===== src/rtl/if_pkg.sv =====
// Shared fetch-stage types and constants for the IF sequencer and its PC mux.
// No logic; latency and backpressure are defined by the modules that import it.
package if_pkg;

    localparam int XLEN = 32;
    localparam logic [XLEN-1:0] PC_STEP          = 32'd4;
    localparam logic [XLEN-1:0] DEFAULT_RESET_PC = 32'h0000_0000;

    typedef enum logic [1:0] {
        BUBBLE = 2'd0,
        RUN    = 2'd1,
        HALT   = 2'd2
    } fetch_state_e;

endpackage


===== src/rtl/if_fetch_unit_if.sv =====
// Fetch bundle: hazard/redirect controls, instruction-memory port and IF/ID packet.
// master = fetch unit side; slave = pipeline/memory side that drives the controls.
interface if_fetch_unit_if;
    import if_pkg::*;

    logic            STALL;
    logic            REDIRECT;
    logic [XLEN-1:0] REDIRECT_PC;
    logic [XLEN-1:0] IMEM_ADDR;
    logic [XLEN-1:0] IMEM_INSTR;
    logic [XLEN-1:0] IF_PC;
    logic [XLEN-1:0] IF_INSTR;
    logic            IF_VALID;
    logic            IF_MISALIGN;

    modport master (
        input  STALL, REDIRECT, REDIRECT_PC, IMEM_INSTR,
        output IMEM_ADDR, IF_PC, IF_INSTR, IF_VALID, IF_MISALIGN
    );

    modport slave (
        output STALL, REDIRECT, REDIRECT_PC, IMEM_INSTR,
        input  IMEM_ADDR, IF_PC, IF_INSTR, IF_VALID, IF_MISALIGN
    );
endinterface


===== src/rtl/if_pc_mux.sv =====
// Combinational next-pc_req select (reset > redirect > halt hold > +4 > hold) and IMEM_ADDR select.
// Zero latency; a stalled valid word re-reads its own address so the memory output stays put.
module if_pc_mux
    import if_pkg::*;
#(
    parameter logic [XLEN-1:0] RESET_PC = DEFAULT_RESET_PC
) (
    input  logic            reset,
    input  logic            redirect,
    input  logic [XLEN-1:0] redirect_pc,
    input  logic            halted,
    input  logic            advance,
    input  logic            hold_addr,
    input  logic [XLEN-1:0] pc_req,
    input  logic [XLEN-1:0] resp_pc,
    output logic [XLEN-1:0] pc_req_nxt,
    output logic [XLEN-1:0] imem_addr
);

    always_comb begin
        pc_req_nxt = pc_req;
        if (reset) begin
            pc_req_nxt = RESET_PC;
        end else if (redirect) begin
            pc_req_nxt = redirect_pc;
        end else if (!halted && advance) begin
            pc_req_nxt = pc_req + PC_STEP;
        end
    end

    assign imem_addr = hold_addr ? resp_pc : pc_req;

endmodule


===== src/rtl/if_fetch_unit.sv =====
// IF sequencer: owns the PC, one word/cycle from a 1-cycle registered IMEM; redirect costs one bubble.
// STALL holds the packet by replaying its address; FETCH_MISALIGN_TRAP_EN adds a HALT on misaligned redirects.
module if_fetch_unit
    import if_pkg::*;
#(
    parameter logic [XLEN-1:0] RESET_PC = DEFAULT_RESET_PC
) (
    input  logic           CLK,
    input  logic           RESET,
    if_fetch_unit_if.master fif
);

    fetch_state_e    state, state_nxt;
    logic [XLEN-1:0] pc_req, pc_req_nxt;
    logic [XLEN-1:0] resp_pc, resp_pc_nxt;
    logic [XLEN-1:0] redirect_pc_eff;
    logic            redir_fault;
    logic            advance;
    logic            hold_addr;
    logic            halted;

`ifdef FETCH_MISALIGN_TRAP_EN
    assign redirect_pc_eff = fif.REDIRECT_PC;
    assign redir_fault     = fif.REDIRECT && (fif.REDIRECT_PC[1:0] != 2'b00);
`else
    // Low bits are dropped so a sloppy target still lands on a word boundary.
    assign redirect_pc_eff = fif.REDIRECT_PC & ~32'h0000_0003;
    assign redir_fault     = 1'b0;
`endif

    assign halted    = (state == HALT);
    assign advance   = !fif.STALL || (state == BUBBLE);
    assign hold_addr = (state == RUN) && fif.STALL;

    if_pc_mux #(.RESET_PC(RESET_PC)) u_pc_mux (
        .reset       (RESET),
        .redirect    (fif.REDIRECT),
        .redirect_pc (redirect_pc_eff),
        .halted      (halted),
        .advance     (advance),
        .hold_addr   (hold_addr),
        .pc_req      (pc_req),
        .resp_pc     (resp_pc),
        .pc_req_nxt  (pc_req_nxt),
        .imem_addr   (fif.IMEM_ADDR)
    );

    always_ff @(posedge CLK) begin
        state   <= state_nxt;
        pc_req  <= pc_req_nxt;
        resp_pc <= resp_pc_nxt;
    end

    always_comb begin
        state_nxt   = state;
        resp_pc_nxt = resp_pc;
        if (RESET) begin
            state_nxt   = BUBBLE;
            resp_pc_nxt = '0;
        end else if (fif.REDIRECT) begin
            // The word landing at this edge is wrong-path; BUBBLE discards it.
            if (redir_fault) begin
                state_nxt   = HALT;
                resp_pc_nxt = redirect_pc_eff;
            end else begin
                state_nxt   = BUBBLE;
            end
        end else if (!halted && advance) begin
            state_nxt   = RUN;
            resp_pc_nxt = pc_req;
        end
    end

`ifdef FETCH_MISALIGN_TRAP_EN
    logic misalign;

    always_ff @(posedge CLK) begin
        if (RESET) begin
            misalign <= 1'b0;
        end else if (fif.REDIRECT) begin
            misalign <= redir_fault;
        end
    end

    assign fif.IF_MISALIGN = misalign;
`else
    assign fif.IF_MISALIGN = 1'b0;
`endif

    assign fif.IF_VALID = (state == RUN);
    assign fif.IF_PC    = resp_pc;
    assign fif.IF_INSTR = fif.IMEM_INSTR;

endmodule


===== src/flat_wrapper.sv =====
// flat-port wrapper written by rule: the top's interface ports become plain ports
module if_fetch_unit_flat import if_pkg::*;
#(
    parameter logic [XLEN-1:0] RESET_PC = DEFAULT_RESET_PC
)
  (CLK, RESET, fif_STALL, fif_REDIRECT, fif_REDIRECT_PC, fif_IMEM_INSTR, fif_IMEM_ADDR, fif_IF_PC, fif_IF_INSTR, fif_IF_VALID, fif_IF_MISALIGN);
  if_fetch_unit_if fif_i ();
  input  logic CLK;
  input  logic RESET;
  input wire logic [$bits(fif_i.STALL)-1:0] fif_STALL;
  input wire logic [$bits(fif_i.REDIRECT)-1:0] fif_REDIRECT;
  input wire logic [$bits(fif_i.REDIRECT_PC)-1:0] fif_REDIRECT_PC;
  input wire logic [$bits(fif_i.IMEM_INSTR)-1:0] fif_IMEM_INSTR;
  output wire logic [$bits(fif_i.IMEM_ADDR)-1:0] fif_IMEM_ADDR;
  output wire logic [$bits(fif_i.IF_PC)-1:0] fif_IF_PC;
  output wire logic [$bits(fif_i.IF_INSTR)-1:0] fif_IF_INSTR;
  output wire logic [$bits(fif_i.IF_VALID)-1:0] fif_IF_VALID;
  output wire logic [$bits(fif_i.IF_MISALIGN)-1:0] fif_IF_MISALIGN;
  assign fif_i.STALL = fif_STALL;
  assign fif_i.REDIRECT = fif_REDIRECT;
  assign fif_i.REDIRECT_PC = fif_REDIRECT_PC;
  assign fif_i.IMEM_INSTR = fif_IMEM_INSTR;
  assign fif_IMEM_ADDR = fif_i.IMEM_ADDR;
  assign fif_IF_PC = fif_i.IF_PC;
  assign fif_IF_INSTR = fif_i.IF_INSTR;
  assign fif_IF_VALID = fif_i.IF_VALID;
  assign fif_IF_MISALIGN = fif_i.IF_MISALIGN;
  if_fetch_unit #(.RESET_PC(RESET_PC)) u_core (.CLK(CLK), .RESET(RESET), .fif(fif_i));
endmodule

===== config.mk =====
export PLATFORM = ihp-sg13g2
export DESIGN_NAME = if_fetch_unit_flat
export DESIGN_NICKNAME = d
export VERILOG_FILES = /design/src/rtl/if_pkg.sv /design/src/rtl/if_fetch_unit_if.sv /design/src/rtl/if_pc_mux.sv /design/src/rtl/if_fetch_unit.sv /design/src/flat_wrapper.sv
export SDC_FILE = /design/constraint.sdc
export NUM_CORES = 1
export LEC_CHECK = 0
export ABC_CLOCK_PERIOD_IN_PS = 1500
export BUFFER_PORTS_ARGS = -buffer_cell sg13g2_buf_2
export CAP_MARGIN = 40
export CORE_MARGIN = 30
export CORE_UTILIZATION = 45
export CTS_BUF_LIST = sg13g2_buf_8 sg13g2_buf_16
export DETAILED_ROUTE_END_ITERATION = 6
export GPL_TIMING_DRIVEN = 0
export HOLD_SLACK_MARGIN = 0.03
export PLACE_DENSITY = 0.78
export SLEW_MARGIN = 25
export SYNTH_ARGS = -nofsm -noshare
export SYNTH_HDL_FRONTEND = slang
export SYNTH_SLANG_ARGS = --single-unit

===== constraint.sdc =====
create_clock -name CLK -period 1.5 [get_ports CLK]
set_input_delay 0.15 -clock CLK [delete_from_list [all_inputs] [get_ports CLK]]
set_output_delay 0.15 -clock CLK [all_outputs]
set_load 0.005 [all_outputs]

==> parameters.txt, run 1 <==
Parameter                              Value

Cells and area
  Post-route core utilization    between 60 and 70%
  Post-layout instance count excluding filler cells    675
  # diodes    0
  Most frequent cells in the layout    134 x sg13g2_buf_2, 88 x sg13g2_nand2_1, 81 x sg13g2_buf_1
  Layout area overhead    43.42%
  Fraction of layout cells with a size suffix above 1    roughly a quarter
  Net count reported at finish    742
  Leading cell type in the layout, fill and taps excluded    sg13g2_buf_2
  Area of all placed cells without fillers    about 9400 um2

Route
  Length of the first detailed-routing pass in iterations    4
  Vias    3626
  Number of DRC violations after detailed-routing iteration 0    160
  Metal4 wire length    slightly below 700 um
  Vias per cell    5.372
  Detailed Route WL    between 15000 and 20000 um
  Total routed wire length on the Metal2 layer    just over 10000 um
  Routed len/inst    around 29 um
  DRC violations left    0
  Metal3 routed wirelength    approximately 8600 um
  Count of nets left with antenna violations after detail routing    0

Clock network
  CTS Root Buffer Type    sg13g2_buf_8
  Clock network latency to the later pin of the worst-skew pair    0.30 ns
  Number of buffers created by CTS    17
  Clock Tree Buf Depth    2
  Clock transition at the registers of the reported paths    roughly 0.030 ns
  H-tree level count    4
  Num Clock Sinks    between 60 and 70
  CTS tree    built

Critical path
  CP Cell Sequence    nand2_2 > buf_2 > buf_4 > buf_2 > buf_8 > mux2_1 > buf_2
  Terminus of the critical flop-to-flop path    u_core.pc_req[30]$_SDFFE_PP0P_
  Flop-to-flop setup slack    approximately 0.15 ns
  Arrival time of data at the critical path endpoint    1.27 ns
  Sort of element at the start of the critical path    flip-flop
  Highest net fanout along the worst path    8
  Count of buffer and inverter cells on the critical path    5
  Logic depth of the worst register-to-register path    8
  Element type at the critical path end    output port
  Crit path top cell by count    sg13g2_buf_2
  Maximum single-stage delay on the critical path    between 0.2 and 0.25 ns
  Kind of cell with the highest combined delay on the critical path    buffers and inverters
  Required time of the worst setup path    1.35 ns
  Reg-to-reg critical path startpoint    u_core.pc_req[5]$_SDFFE_PP0P_
  CP max stage cell    sg13g2_dfrbpq_1
  Critical path class    reg2out

Timing
  Minimum hold slack    0.06092 ns
  Shortest clock period the worst path allows after layout    around 1.4 ns
  Max-fanout violation count    1
  Fin. max-slew vios    0
  Relative max-transition margin    about nine tenths
  Min setup slack post-route    ~0.076 ns
  Unrepaired setup endpoints after global routing    no
  Setup TNS Final    0 ns
  Max Clk Rate    around 0.70 GHz
  Final setup violation count    0
  Worst Tran Pin Value    0.2391 ns
  Post-route clock skew    0.02339 ns
  Final Cycle Share    94.94%
  Number of hold violations in the final report    0

Run status
  Violations in the final reports    max-fanout violations
  Run status    finished, violations left

Global routing
  Final global-route overflow total    0
  Pin count of the biggest net entering global routing    17
  All-layer global routing usage    under 10%
  Initial antenna violation count    0
  Wire length of the first global-routing pass    about 28000 um
  Vias in the first global route    between 3k and 4k

Synthesis
  Unique masters post-synth    28
  Sequential fraction of the synthesis area    between 40 and 50%
  Yosys warnings    1
  Synthesized flop and latch total    61
  Mapped Area    ~6600 um2
  Average instance area after synthesis    between 15 and 20 um2
  Cells after Synth    approximately 430

Power
  Switching fraction of total power    between 10% and 20%
  Part of the total power dissipated in combinational logic    approximately 8.8%
  Peak supply drop    around 14 mV
  Leakage Power    between 300 and 400 nW
  Internal power consumption    between 4 and 5 mW
  Pwr/cell area    531.1 nW/um2
  Power dissipated by switching net loads    0.8777 mW
  Post-route total power    roughly 5.0 mW
  Reg power frac    ~47%
  Clock network fraction of total power    43.8%

Die
  Row count    31
  Core area    ~14000 um2
  Initial core utilization    ~47%
  Top-level port count    around 170
  Die Y    about 180 um
  Die area    ~33000 um2
  Die span in x    180.9 um
  N_taps    0

Job
  Number of max-cap violations    0

Worst hold path
  Start point of the worst hold path    fif_REDIRECT_PC[11]
  Type of the worst min-delay path    in2reg
  Number of stages on the worst hold path    3
  Endpoint of the worst hold-timing path    u_core.pc_req[11]$_SDFFE_PP0P_

Place
  Placed Instances    between 600 and 700
  RePlAce Congestion    0.5859
  Placed Area    ~8400 um2
  Number of I/O port buffers    approximately 130
  Worst Setup Slack post-DPL    -0.1340 ns
  Detailed placement HPWL    16170 um
==> repair_timing <==
action / CTS / global route
setup buffers: 3 / 2
resized for setup: 14 / 13
cloned: 0 / 0
pin swaps: 1 / 4
hold endpoints to repair: 3 / 8
hold buffers: 3 / 8
setup endpoints to repair: 36 / 34
==> worst reg2reg max path, stage by stage (launching register included) <==
cell and delay, ns:
sg13g2_dfrbpq_1 0.21, sg13g2_and2_1 0.11, sg13g2_buf_2 0.11, sg13g2_nand4_1 0.11
sg13g2_buf_2 0.11, sg13g2_buf_1 0.10, sg13g2_nor4_2 0.19, sg13g2_mux2_1 0.21
sg13g2_nand2b_1 0.08
==> cell families after synthesis <==
group	synth area share (%)
AND/OR/NAND/NOR	20.26
buffers and inverters	8.142
AO/OA/AOI/OAI	11.07
XOR/XNOR	5.741
other	0.2208
multiplexers	9.109
flip-flops	45.46
==> how the worst max path moves through the flow <==
| stage | slack, ns | start | cells past startpoint | to |
|---|---|---|---|---|
| 5_1_grt | 0.001 | u_core.pc_req[11]$_SDFFE_PP0P_ | 7 | u_core.pc_req[24]$_SDFFE_PP0P_ |
| 2_1_floorplan | 0.28 | u_core.pc_req[6]$_SDFFE_PP0P_ | 6 | u_core.pc_req[29]$_SDFFE_PP0P_ |
| 3_5_place_dp | -0.13 | u_core.pc_req[3]$_SDFFE_PP0P_ | 7 | u_core.pc_req[29]$_SDFFE_PP0P_ |
| 6_report | 0.08 | u_core.state[0]$_SDFFE_PP0P_ | 7 | fif_IMEM_ADDR[15] |
| 3_3_place_gp | 0.04 | u_core.pc_req[9]$_SDFFE_PP0P_ | 6 | u_core.pc_req[29]$_SDFFE_PP0P_ |
| 4_1_cts | 0.001 | u_core.state[0]$_SDFFE_PP0P_ | 7 | fif_IMEM_ADDR[28] |
==> metal layers <==
metal   up-vias  part of all wire [%]  global-route usage [%]
Metal3       96                    44                   12.31
Metal5        -                     0                       0
Metal2     1642                    53                   19.89
Metal1     1888                     -                       -
Metal4        0                   3.5                       0
==> flip-flops by register name (all words and copies together) (netlist names) <==
signal            flops
u_core.fif.IF_PC     30
u_core.pc_req        30
u_core.state          1
==> power groups by stage <==
| stage | registers [mW] | logic [mW] | clock network, mW |
|---|---|---|---|
| after global placement | 2.38 | 0.386 | 0 |
| after global routing | 2.38 | 0.490 | 2.29 |
| after floorplan | 2.36 | 0.211 | 0 |
| final | 2.37 | 0.443 | 2.19 |
| after detailed placement | 2.38 | 0.412 | 0 |
| after CTS | 2.37 | 0.427 | 2.22 |
==> cell type report <==
cell class                 instances  area, um2
buffer                            66      499.0
clock buffer                      17      749.3
clock inverter                     3      16.33
fill                             690       4690
inverter                           8      43.55
multi-input combinational        288       3039
sequential                        61       3003
tie                               66      479.0
timing repair buffer             166       1598
==> synthesized netlist by cell type (all sizes together) <==
cell type / n / share of area, %
a21oi: 56 / 7.7
a22oi: 1 / 0.17
and2: 9 / 1.2
and3: 4 / 0.77
and4: 4 / 0.91
buf: 66 / 7.5
dfrbpq: 61 / 45
inv: 8 / 0.66
mux2: 33 / 9.1
nand2: 89 / 9.8
nand2b: 1 / 0.14
nand3: 14 / 1.9
nand4: 6 / 0.99
nor2: 4 / 0.44
nor2b: 1 / 0.14
nor3: 4 / 0.55
nor4: 10 / 2.8
o21ai: 23 / 3.2
or2: 2 / 0.28
or4: 1 / 0.22
tiehi: 1 / 0.11
tielo: 1 / 0.11
xnor2: 22 / 4.9
xor2: 4 / 0.88
(Power assumes the default switching activity.)
==> inputs of run 2 (changes only) <==
--- a/config.mk
+++ b/config.mk
@@ -15,6 +15,7 @@
 export GPL_TIMING_DRIVEN = 0
 export HOLD_SLACK_MARGIN = 0.03
 export PLACE_DENSITY = 0.78
+export RECOVER_POWER = 50
 export SLEW_MARGIN = 25
 export SYNTH_ARGS = -nofsm -noshare
 export SYNTH_HDL_FRONTEND = slang
==> run 2 against run 1 <==
Effect of this change:
- the flow still finishes with violations (max-fanout violations)
- critical path depth unchanged
- die area unchanged
- clock skew shrank 0.00074 ns
- sequential cell count is the same
- first-iteration DRC count rose by 21%
- final area shrank 1.2%
- largest cell class unchanged
- largest power group unchanged
==> parameters.txt, run 2 (synthesis gave the netlist of run 1 again) <==
Parameter                              Value

Clock network
  Clock transition at the registers of the reported paths    0.03 ns (about the same)
  CTS Root Buffer Type    sg13g2_buf_8 (unchanged)
  Number of buffers created by CTS    17 (unchanged)
  Clock network latency to the later pin of the worst-skew pair    0.30 ns (about the same)
  H-tree level count    4 (unchanged)
  Clock Tree Buf Depth    2 (unchanged)
  CTS tree    built (unchanged)
  Num Clock Sinks    61 (unchanged)

Die
  Die span in x    180.9 um (unchanged)
  Core area    14120 um2 (unchanged)
  Initial core utilization    46.56% (unchanged)
  Row count    31 (unchanged)
  N_taps    0 (unchanged)
  Die area    32710 um2 (unchanged)
  Top-level port count    166 (unchanged)
  Die Y    180.9 um (unchanged)

Place
  Worst Setup Slack post-DPL    -0.1340 ns (unchanged)
  Placed Instances    639 (unchanged)
  Placed Area    8354 um2 (unchanged)
  Detailed placement HPWL    16170 um (unchanged)
  RePlAce Congestion    0.5859 (unchanged)
  Number of I/O port buffers    125 (unchanged)

Critical path
  Required time of the worst setup path    1.35 ns (about the same)
  Highest net fanout along the worst path    8 (unchanged)
  Crit path top cell by count    sg13g2_buf_2 (unchanged)
  Arrival time of data at the critical path endpoint    1.28 ns (was 1.27 ns)
  Kind of cell with the highest combined delay on the critical path    buffers and inverters (unchanged)
  Logic depth of the worst register-to-register path    8 (unchanged)
  Count of buffer and inverter cells on the critical path    5 (unchanged)
  CP max stage cell    sg13g2_dfrbpq_1 (unchanged)
  Element type at the critical path end    output port (unchanged)
  Reg-to-reg critical path startpoint    u_core.pc_req[5]$_SDFFE_PP0P_ (unchanged)
  Sort of element at the start of the critical path    flip-flop (unchanged)
  CP Cell Sequence    nand2_2 > buf_2 > buf_4 > buf_2 > buf_8 > mux2_1 > buf_2 (unchanged)
  Maximum single-stage delay on the critical path    0.21 ns (about the same)
  Critical path class    reg2out (unchanged)
  Flop-to-flop setup slack    0.14 ns (was 0.15 ns)
  Terminus of the critical flop-to-flop path    u_core.pc_req[30]$_SDFFE_PP0P_ (unchanged)

Cells and area
  # diodes    0 (unchanged)
  Fraction of layout cells with a size suffix above 1    16.30% (was 25.78%)
  Most frequent cells in the layout    145 x sg13g2_buf_1, 88 x sg13g2_nand2_1, 70 x sg13g2_buf_2 (was 134 x sg13g2_buf_2, 88 x sg13g2_nand2_1, 81 x sg13g2_buf_1)
  Fillers    719 (was 690)
  Leading cell type in the layout, fill and taps excluded    sg13g2_buf_1 (was sg13g2_buf_2)
  Post-layout instance count excluding filler cells    675 (unchanged)
  Layout area overhead    41.65% (was 43.42%)
  Net count reported at finish    742 (unchanged)
  Area of all placed cells without fillers    9312 um2 (was 9428 um2)

Timing
  Relative max-transition margin    91.45% (was 90.47%)
  Number of hold violations in the final report    0 (unchanged)
  Final Cycle Share    95.21% (was 94.94%)
  Max-fanout violation count    1 (unchanged)
  Unrepaired setup endpoints after global routing    no (unchanged)
  Worst Tran Pin Value    0.2145 ns (was 0.2391 ns)
  Shortest clock period the worst path allows after layout    1.428 ns (was 1.424 ns)
  Min setup slack post-route    0.07178 ns (was 0.07587 ns)
  Minimum hold slack    0.05735 ns (was 0.06092 ns)
  Post-route clock skew    0.02265 ns (was 0.02339 ns)
  Fin. max-slew vios    0 (unchanged)
  Max Clk Rate    0.7002 GHz (was 0.7022 GHz)
  Final setup violation count    0 (unchanged)

Worst hold path
  Type of the worst min-delay path    in2reg (unchanged)
  Number of stages on the worst hold path    3 (unchanged)
  Endpoint of the worst hold-timing path    u_core.pc_req[11]$_SDFFE_PP0P_ (unchanged)
  Start point of the worst hold path    fif_REDIRECT_PC[11] (unchanged)

Route
  Vias per cell    5.409 (was 5.372)
  Metal3 routed wirelength    8646 um (was 8625 um)
  Total routed wire length on the Metal2 layer    10220 um (was 10290 um)
  Length of the first detailed-routing pass in iterations    4 (unchanged)
  Count of nets left with antenna violations after detail routing    0 (unchanged)
  Metal4 wire length    670 um (was 682 um)
  DRC violations left    0 (unchanged)
  Vias    3651 (was 3626)
  Number of DRC violations after detailed-routing iteration 0    193 (was 160)
  Detailed Route WL    19540 um (was 19600 um)
  Routed len/inst    28.95 um (was 29.03 um)

Global routing
  All-layer global routing usage    7.845% (unchanged)
  Initial antenna violation count    0 (unchanged)
  Final global-route overflow total    0 (unchanged)
  Pin count of the biggest net entering global routing    17 (unchanged)
  Wire length of the first global-routing pass    27940 um (unchanged)
  Vias in the first global route    3562 (unchanged)

Job
  Number of max-cap violations    0 (unchanged)

Run status
  Run status    finished, violations left (unchanged)
  Violations in the final reports    max-fanout violations (unchanged)

Power
  Peak supply drop    10.63 mV (was 13.78 mV)
  Leakage Power    361.2 nW (was 361.9 nW)
  Pwr/cell area    536.0 nW/um2 (was 531.1 nW/um2)
run 2: final cells by class:
cell class / count / area, um2 / area share (%)
Buffer: 66 / 499.0 / 5.359
Clock buffer: 17 / 749.3 / 8.048
Clock inverter: 3 / 16.33 / 0.1754
Inverter: 8 / 43.55 / 0.4677
Multi-Input combinational cell: 288 / 3039 / 32.64
Sequential cell: 61 / 3003 / 32.25
Tie cell: 66 / 479.0 / 5.144
Timing Repair Buffer: 166 / 1482 / 15.92
run 2: worst max path at each step:
stage                                        start                        endpoint  cells past startpoint
floorplan            u_core.pc_req[6]$_SDFFE_PP0P_  u_core.pc_req[29]$_SDFFE_PP0P_                      6
global placement     u_core.pc_req[9]$_SDFFE_PP0P_  u_core.pc_req[29]$_SDFFE_PP0P_                      6
CTS                   u_core.state[0]$_SDFFE_PP0P_               fif_IMEM_ADDR[28]                      7
detailed placement   u_core.pc_req[3]$_SDFFE_PP0P_  u_core.pc_req[29]$_SDFFE_PP0P_                      7
finish                u_core.state[0]$_SDFFE_PP0P_               fif_IMEM_ADDR[15]                      7
global route        u_core.pc_req[11]$_SDFFE_PP0P_  u_core.pc_req[24]$_SDFFE_PP0P_                      7
run 2: worst min-delay path, cell delays in order:
cell and delay, ns:
sg13g2_buf_2 0.06, sg13g2_o21ai_1 0.08, sg13g2_a21oi_1 0.04
run 2: metal layers:
layer   track usage, %  vias to the layer above  part of all wire, %
Metal1               -                     1890                    -
Metal2           19.89                     1674                   52
Metal3           12.31                       87                   44
Metal4               0                        0                  3.4
Metal5               0                        -                    0
run 2: timing repair:
action	CTS	global route
setup buffers	3	2
endpoints found under the hold margin	3	8
gates resized for setup	14	13
setup endpoints to repair	36	34
hold buffers	3	8
pin swaps	1	4
run 2: metrics by stage:
stage	util, %	power (mW)	TNS, ns
floorplan	-	2.575	0
global placement	57.88	2.765	0
detailed placement	59.17	2.796	-0.9450
CTS	65.51	5.010	0
global route	65.96	5.147	0
finish	65.96	4.991	0
run 2: where the power goes:
part / switching, mW / internal [mW]
Sequential: 0.0645 / 2.31
Combinational: 0.219 / 0.208
Clock: 0.593 / 1.60
Total: 0.877 / 4.11
==> inputs of run 3 (changes only) <==
--- a/config.mk
+++ b/config.mk
@@ -5,10 +5,11 @@
 export SDC_FILE = /design/constraint.sdc
 export NUM_CORES = 1
 export LEC_CHECK = 0
-export ABC_CLOCK_PERIOD_IN_PS = 1500
+export ABC_CLOCK_PERIOD_IN_PS = 1800
 export BUFFER_PORTS_ARGS = -buffer_cell sg13g2_buf_2
 export CAP_MARGIN = 40
-export CORE_MARGIN = 30
+export CORE_ASPECT_RATIO = 1.1
+export CORE_MARGIN = 24
 export CORE_UTILIZATION = 45
 export CTS_BUF_LIST = sg13g2_buf_8 sg13g2_buf_16
 export DETAILED_ROUTE_END_ITERATION = 6
==> constraint.sdc (replaced) <==
create_clock -name CLK -period 1.8 [get_ports CLK]
set_input_delay 0.18 -clock CLK [delete_from_list [all_inputs] [get_ports CLK]]
set_output_delay 0.18 -clock CLK [all_outputs]
set_load 0.005 [all_outputs]
==> run 3 against run 2 <==
Effect of this change:
- the run still ends with max-fanout violations unresolved
- clock power fell by 16%
- clock-buffer cell count did not move
- global-route usage rose by 0.72 points
- final area fell by 2.2%
==> parameters.txt, run 3 (synthesis gave the netlist of run 1 again) <==
Parameter                              Value

Run status
  Run status    finished, violations left (unchanged)
  Violations in the final reports    max-fanout violations (unchanged)

Timing
  Relative max-transition margin    86.69% (was 91.45%)
  Max-fanout violation count    1 (unchanged)
  Final Cycle Share    91.08%
  Final setup violation count    0 (unchanged)
  Shortest clock period the worst path allows after layout    between 1.5 and 2 ns
  Max Clk Rate    a little over 0.6 GHz
  Unrepaired setup endpoints after global routing    no (unchanged)
  Minimum hold slack    0.06277 ns (was 0.05735 ns)
  Post-route clock skew    0.01622 ns (was 0.02265 ns)
  Number of hold violations in the final report    0 (unchanged)
  Fin. max-slew vios    0 (unchanged)
  Worst Tran Pin Value    0.3337 ns (was 0.2145 ns)
  Setup TNS Final    0 ns (unchanged)

Critical path
  Count of cell instances traversed by the critical path    7 (unchanged)
  Count of buffer and inverter cells on the critical path    5 (unchanged)
  Arrival time of data at the critical path endpoint    1.46 ns (was 1.28 ns)
  Terminus of the critical flop-to-flop path    u_core.pc_req[23]$_SDFFE_PP0P_ (was u_core.pc_req[30]$_SDFFE_PP0P_)
  Reg-to-reg critical path startpoint    u_core.pc_req[10]$_SDFFE_PP0P_ (was u_core.pc_req[5]$_SDFFE_PP0P_)
  Capture point of the worst path    fif_IMEM_ADDR[31] (was fif_IMEM_ADDR[15])
  CP Cell Sequence    nand2_1 > buf_1 > buf_2 > buf_1 > buf_4 > mux2_1 > buf_2 (was nand2_2 > buf_2 > buf_4 > buf_2 > buf_8 > mux2_1 > buf_2)
  Element type at the critical path end    output port (unchanged)
  CP max stage cell    sg13g2_dfrbpq_1 (unchanged)
  Logic depth of the worst register-to-register path    7 (was 8)
  Flop-to-flop setup slack    0.17 ns (was 0.14 ns)
  Crit path from    u_core.state[0]$_SDFFE_PP0P_ (unchanged)
  Sort of element at the start of the critical path    flip-flop (unchanged)
  Kind of cell with the highest combined delay on the critical path    buffers and inverters (unchanged)
  Required time of the worst setup path    1.62 ns (was 1.35 ns)
  Maximum single-stage delay on the critical path    0.20 ns (was 0.21 ns)
  Highest net fanout along the worst path    8 (unchanged)
  Critical path class    reg2out (unchanged)

Cells and area
  Most frequent cells in the layout    147 x sg13g2_buf_1, 89 x sg13g2_nand2_1, 67 x sg13g2_buf_2 (was 145 x sg13g2_buf_1, 88 x sg13g2_nand2_1, 70 x sg13g2_buf_2)
  Leading cell type in the layout, fill and taps excluded    sg13g2_buf_1 (unchanged)
  Net count reported at finish    732 (was 742)
  Fraction of layout cells with a size suffix above 1    14.44% (was 16.30%)
  Layout area overhead    38.53% (was 41.65%)
  # diodes    0 (unchanged)

Route
  Total routed wire length on the Metal2 layer    9366 um (was 10220 um)
  DRC violations left    0 (unchanged)
  Detailed Route WL    17920 um (was 19540 um)
  Vias per cell    5.409 (about the same)
  Number of DRC violations after detailed-routing iteration 0    281 (was 193)
  Metal3 routed wirelength    7870 um (was 8646 um)
  Routed len/inst    26.94 um (was 28.95 um)
  Count of nets left with antenna violations after detail routing    0 (unchanged)
  Metal4 wire length    678 um (was 670 um)
  Vias    3597 (was 3651)
  Length of the first detailed-routing pass in iterations    4 (unchanged)

Power
  Post-route total power    4.143 mW (was 4.991 mW)
  Power dissipated by switching net loads    0.7318 mW (was 0.8768 mW)
  Internal power consumption    3.411 mW (was 4.114 mW)
  Switching fraction of total power    17.66% (was 17.57%)
  Clock network fraction of total power    44.4% (was 43.9%)
  Part of the total power dissipated in combinational logic    8.1% (was 8.6%)
  Reg power frac    47.6% (was 47.5%)
  Leakage Power    355.4 nW (was 361.2 nW)
  Pwr/cell area    455.0 nW/um2 (was 536.0 nW/um2)
  Peak supply drop    16.38 mV (was 10.63 mV)

Clock network
  Clock transition at the registers of the reported paths    0.03 ns (about the same)
  H-tree level count    4 (unchanged)
  Number of buffers created by CTS    17 (unchanged)
  Num Clock Sinks    61 (unchanged)
  Clock network latency to the later pin of the worst-skew pair    0.30 ns (about the same)
  CTS tree    built (unchanged)
  Clock Tree Buf Depth    2 (unchanged)
  CTS Root Buffer Type    sg13g2_buf_8 (unchanged)

Global routing
  All-layer global routing usage    8.565% (was 7.845%)
  Initial antenna violation count    0 (unchanged)
  Vias in the first global route    3573 (was 3562)
  Final global-route overflow total    0 (unchanged)
  Wire length of the first global-routing pass    26470 um (was 27940 um)
  Pin count of the biggest net entering global routing    17 (unchanged)

Die
  Die area    28530 um2 (was 32710 um2)
  N_taps    0 (unchanged)
  Initial core utilization    47.17% (was 46.56%)
  Core area    13930 um2 (was 14120 um2)
  Row count    32 (was 31)
  Top-level port count    166 (unchanged)
  Die span in x    163.2 um (was 180.9 um)
  Die Y    174.8 um (was 180.9 um)

Place
  RePlAce Congestion    0.5860 (was 0.5859)
  Number of I/O port buffers    125 (unchanged)
  Detailed placement HPWL    15020 um (was 16170 um)

Worst hold path
  Type of the worst min-delay path    in2reg (unchanged)

Job
  Number of max-cap violations    0 (unchanged)
## run 3: cell count changes in the layout (fill, tap and decap cells not counted), moves of 2 or more
| cell | before | now |
|---|---|---|
| sg13g2_buf_2 | 70 | 67 |
| sg13g2_dfrbpq_2 | 8 | 0 |
| sg13g2_dlygate4sd3_1 | 11 | 3 |
| sg13g2_buf_8 | 4 | 1 |
| sg13g2_dfrbpq_1 | 53 | 61 |
| sg13g2_buf_1 | 145 | 147 |
| sg13g2_buf_4 | 3 | 5 |
## run 3: worst min path at each step
stage | from | to | cells past startpoint
final | fif_REDIRECT_PC[16] | u_core.pc_req[16]$_SDFFE_PP0P_ | 3
after CTS | fif_REDIRECT_PC[9] | u_core.pc_req[9]$_SDFFE_PP0P_ | 3
after detailed placement | u_core.fif.IF_PC[16]$_SDFFE_PP0P_ | u_core.fif.IF_PC[16]$_SDFFE_PP0P_ | 2
after floorplan | fif_REDIRECT_PC[28] | u_core.pc_req[28]$_SDFFE_PP0P_ | 2
after global placement | u_core.fif.IF_PC[12]$_SDFFE_PP0P_ | u_core.fif.IF_PC[12]$_SDFFE_PP0P_ | 2
after global routing | fif_REDIRECT_PC[16] | u_core.pc_req[16]$_SDFFE_PP0P_ | 3
## run 3: metrics by stage
step	cells	setup WS, ns	utilization (%)	cell area [um2]
finish	665	0.1606	65.35	9106
global placement	614	0.3560	58.65	8172
detailed placement	639	0.1444	59.95	8354
CTS	659	0.07924	65.48	9125
floorplan	489	0.5841	-	7038
global route	665	0.04093	65.35	9106
## run 3: what timing repair did
action / CTS / global route
gates resized for setup: 3 / 5
endpoints found under the hold margin: 0 / 3
setup buffers: 0 / 3
hold buffers: 0 / 3
pin swaps: 0 / 1
setup endpoints to repair: 14 / 29
## run 3: cell type report
| cell class | instances | area [um2] |
|---|---|---|
| clock inverter | 3 | 16.33 |
| inverter | 8 | 43.55 |
| buffer | 66 | 493.5 |
| fill | 736 | 4828 |
| multi-input combinational | 288 | 3034 |
| tie | 66 | 479.0 |
| clock buffer | 17 | 749.3 |
| sequential | 61 | 2988 |
| timing repair buffer | 156 | 1303 |
## run 3: worst min-delay path, stage by stage
cell and delay [ns]:
sg13g2_buf_2 0.06, sg13g2_nand2_1 0.04, sg13g2_a21oi_1 0.05
## run 3: power by group through the flow
stage                     logic (mW)  clock network, mW  registers (mW)
after floorplan                0.176                  0            1.97
after detailed placement       0.339                  0            1.99
final                          0.334               1.84            1.97
after global routing           0.376               1.92            1.98
after CTS                      0.342               1.86            1.97
after global placement         0.319                  0            1.98
## run 3: layer usage
metal | vias to the layer above | share of wire [%] | global-route usage [%]
Metal2 | 1607 | 52 | 21.92
Metal5 | - | 0 | 0
Metal1 | 1868 | - | -
Metal4 | 0 | 3.8 | 0.1408
Metal3 | 122 | 44 | 13.08
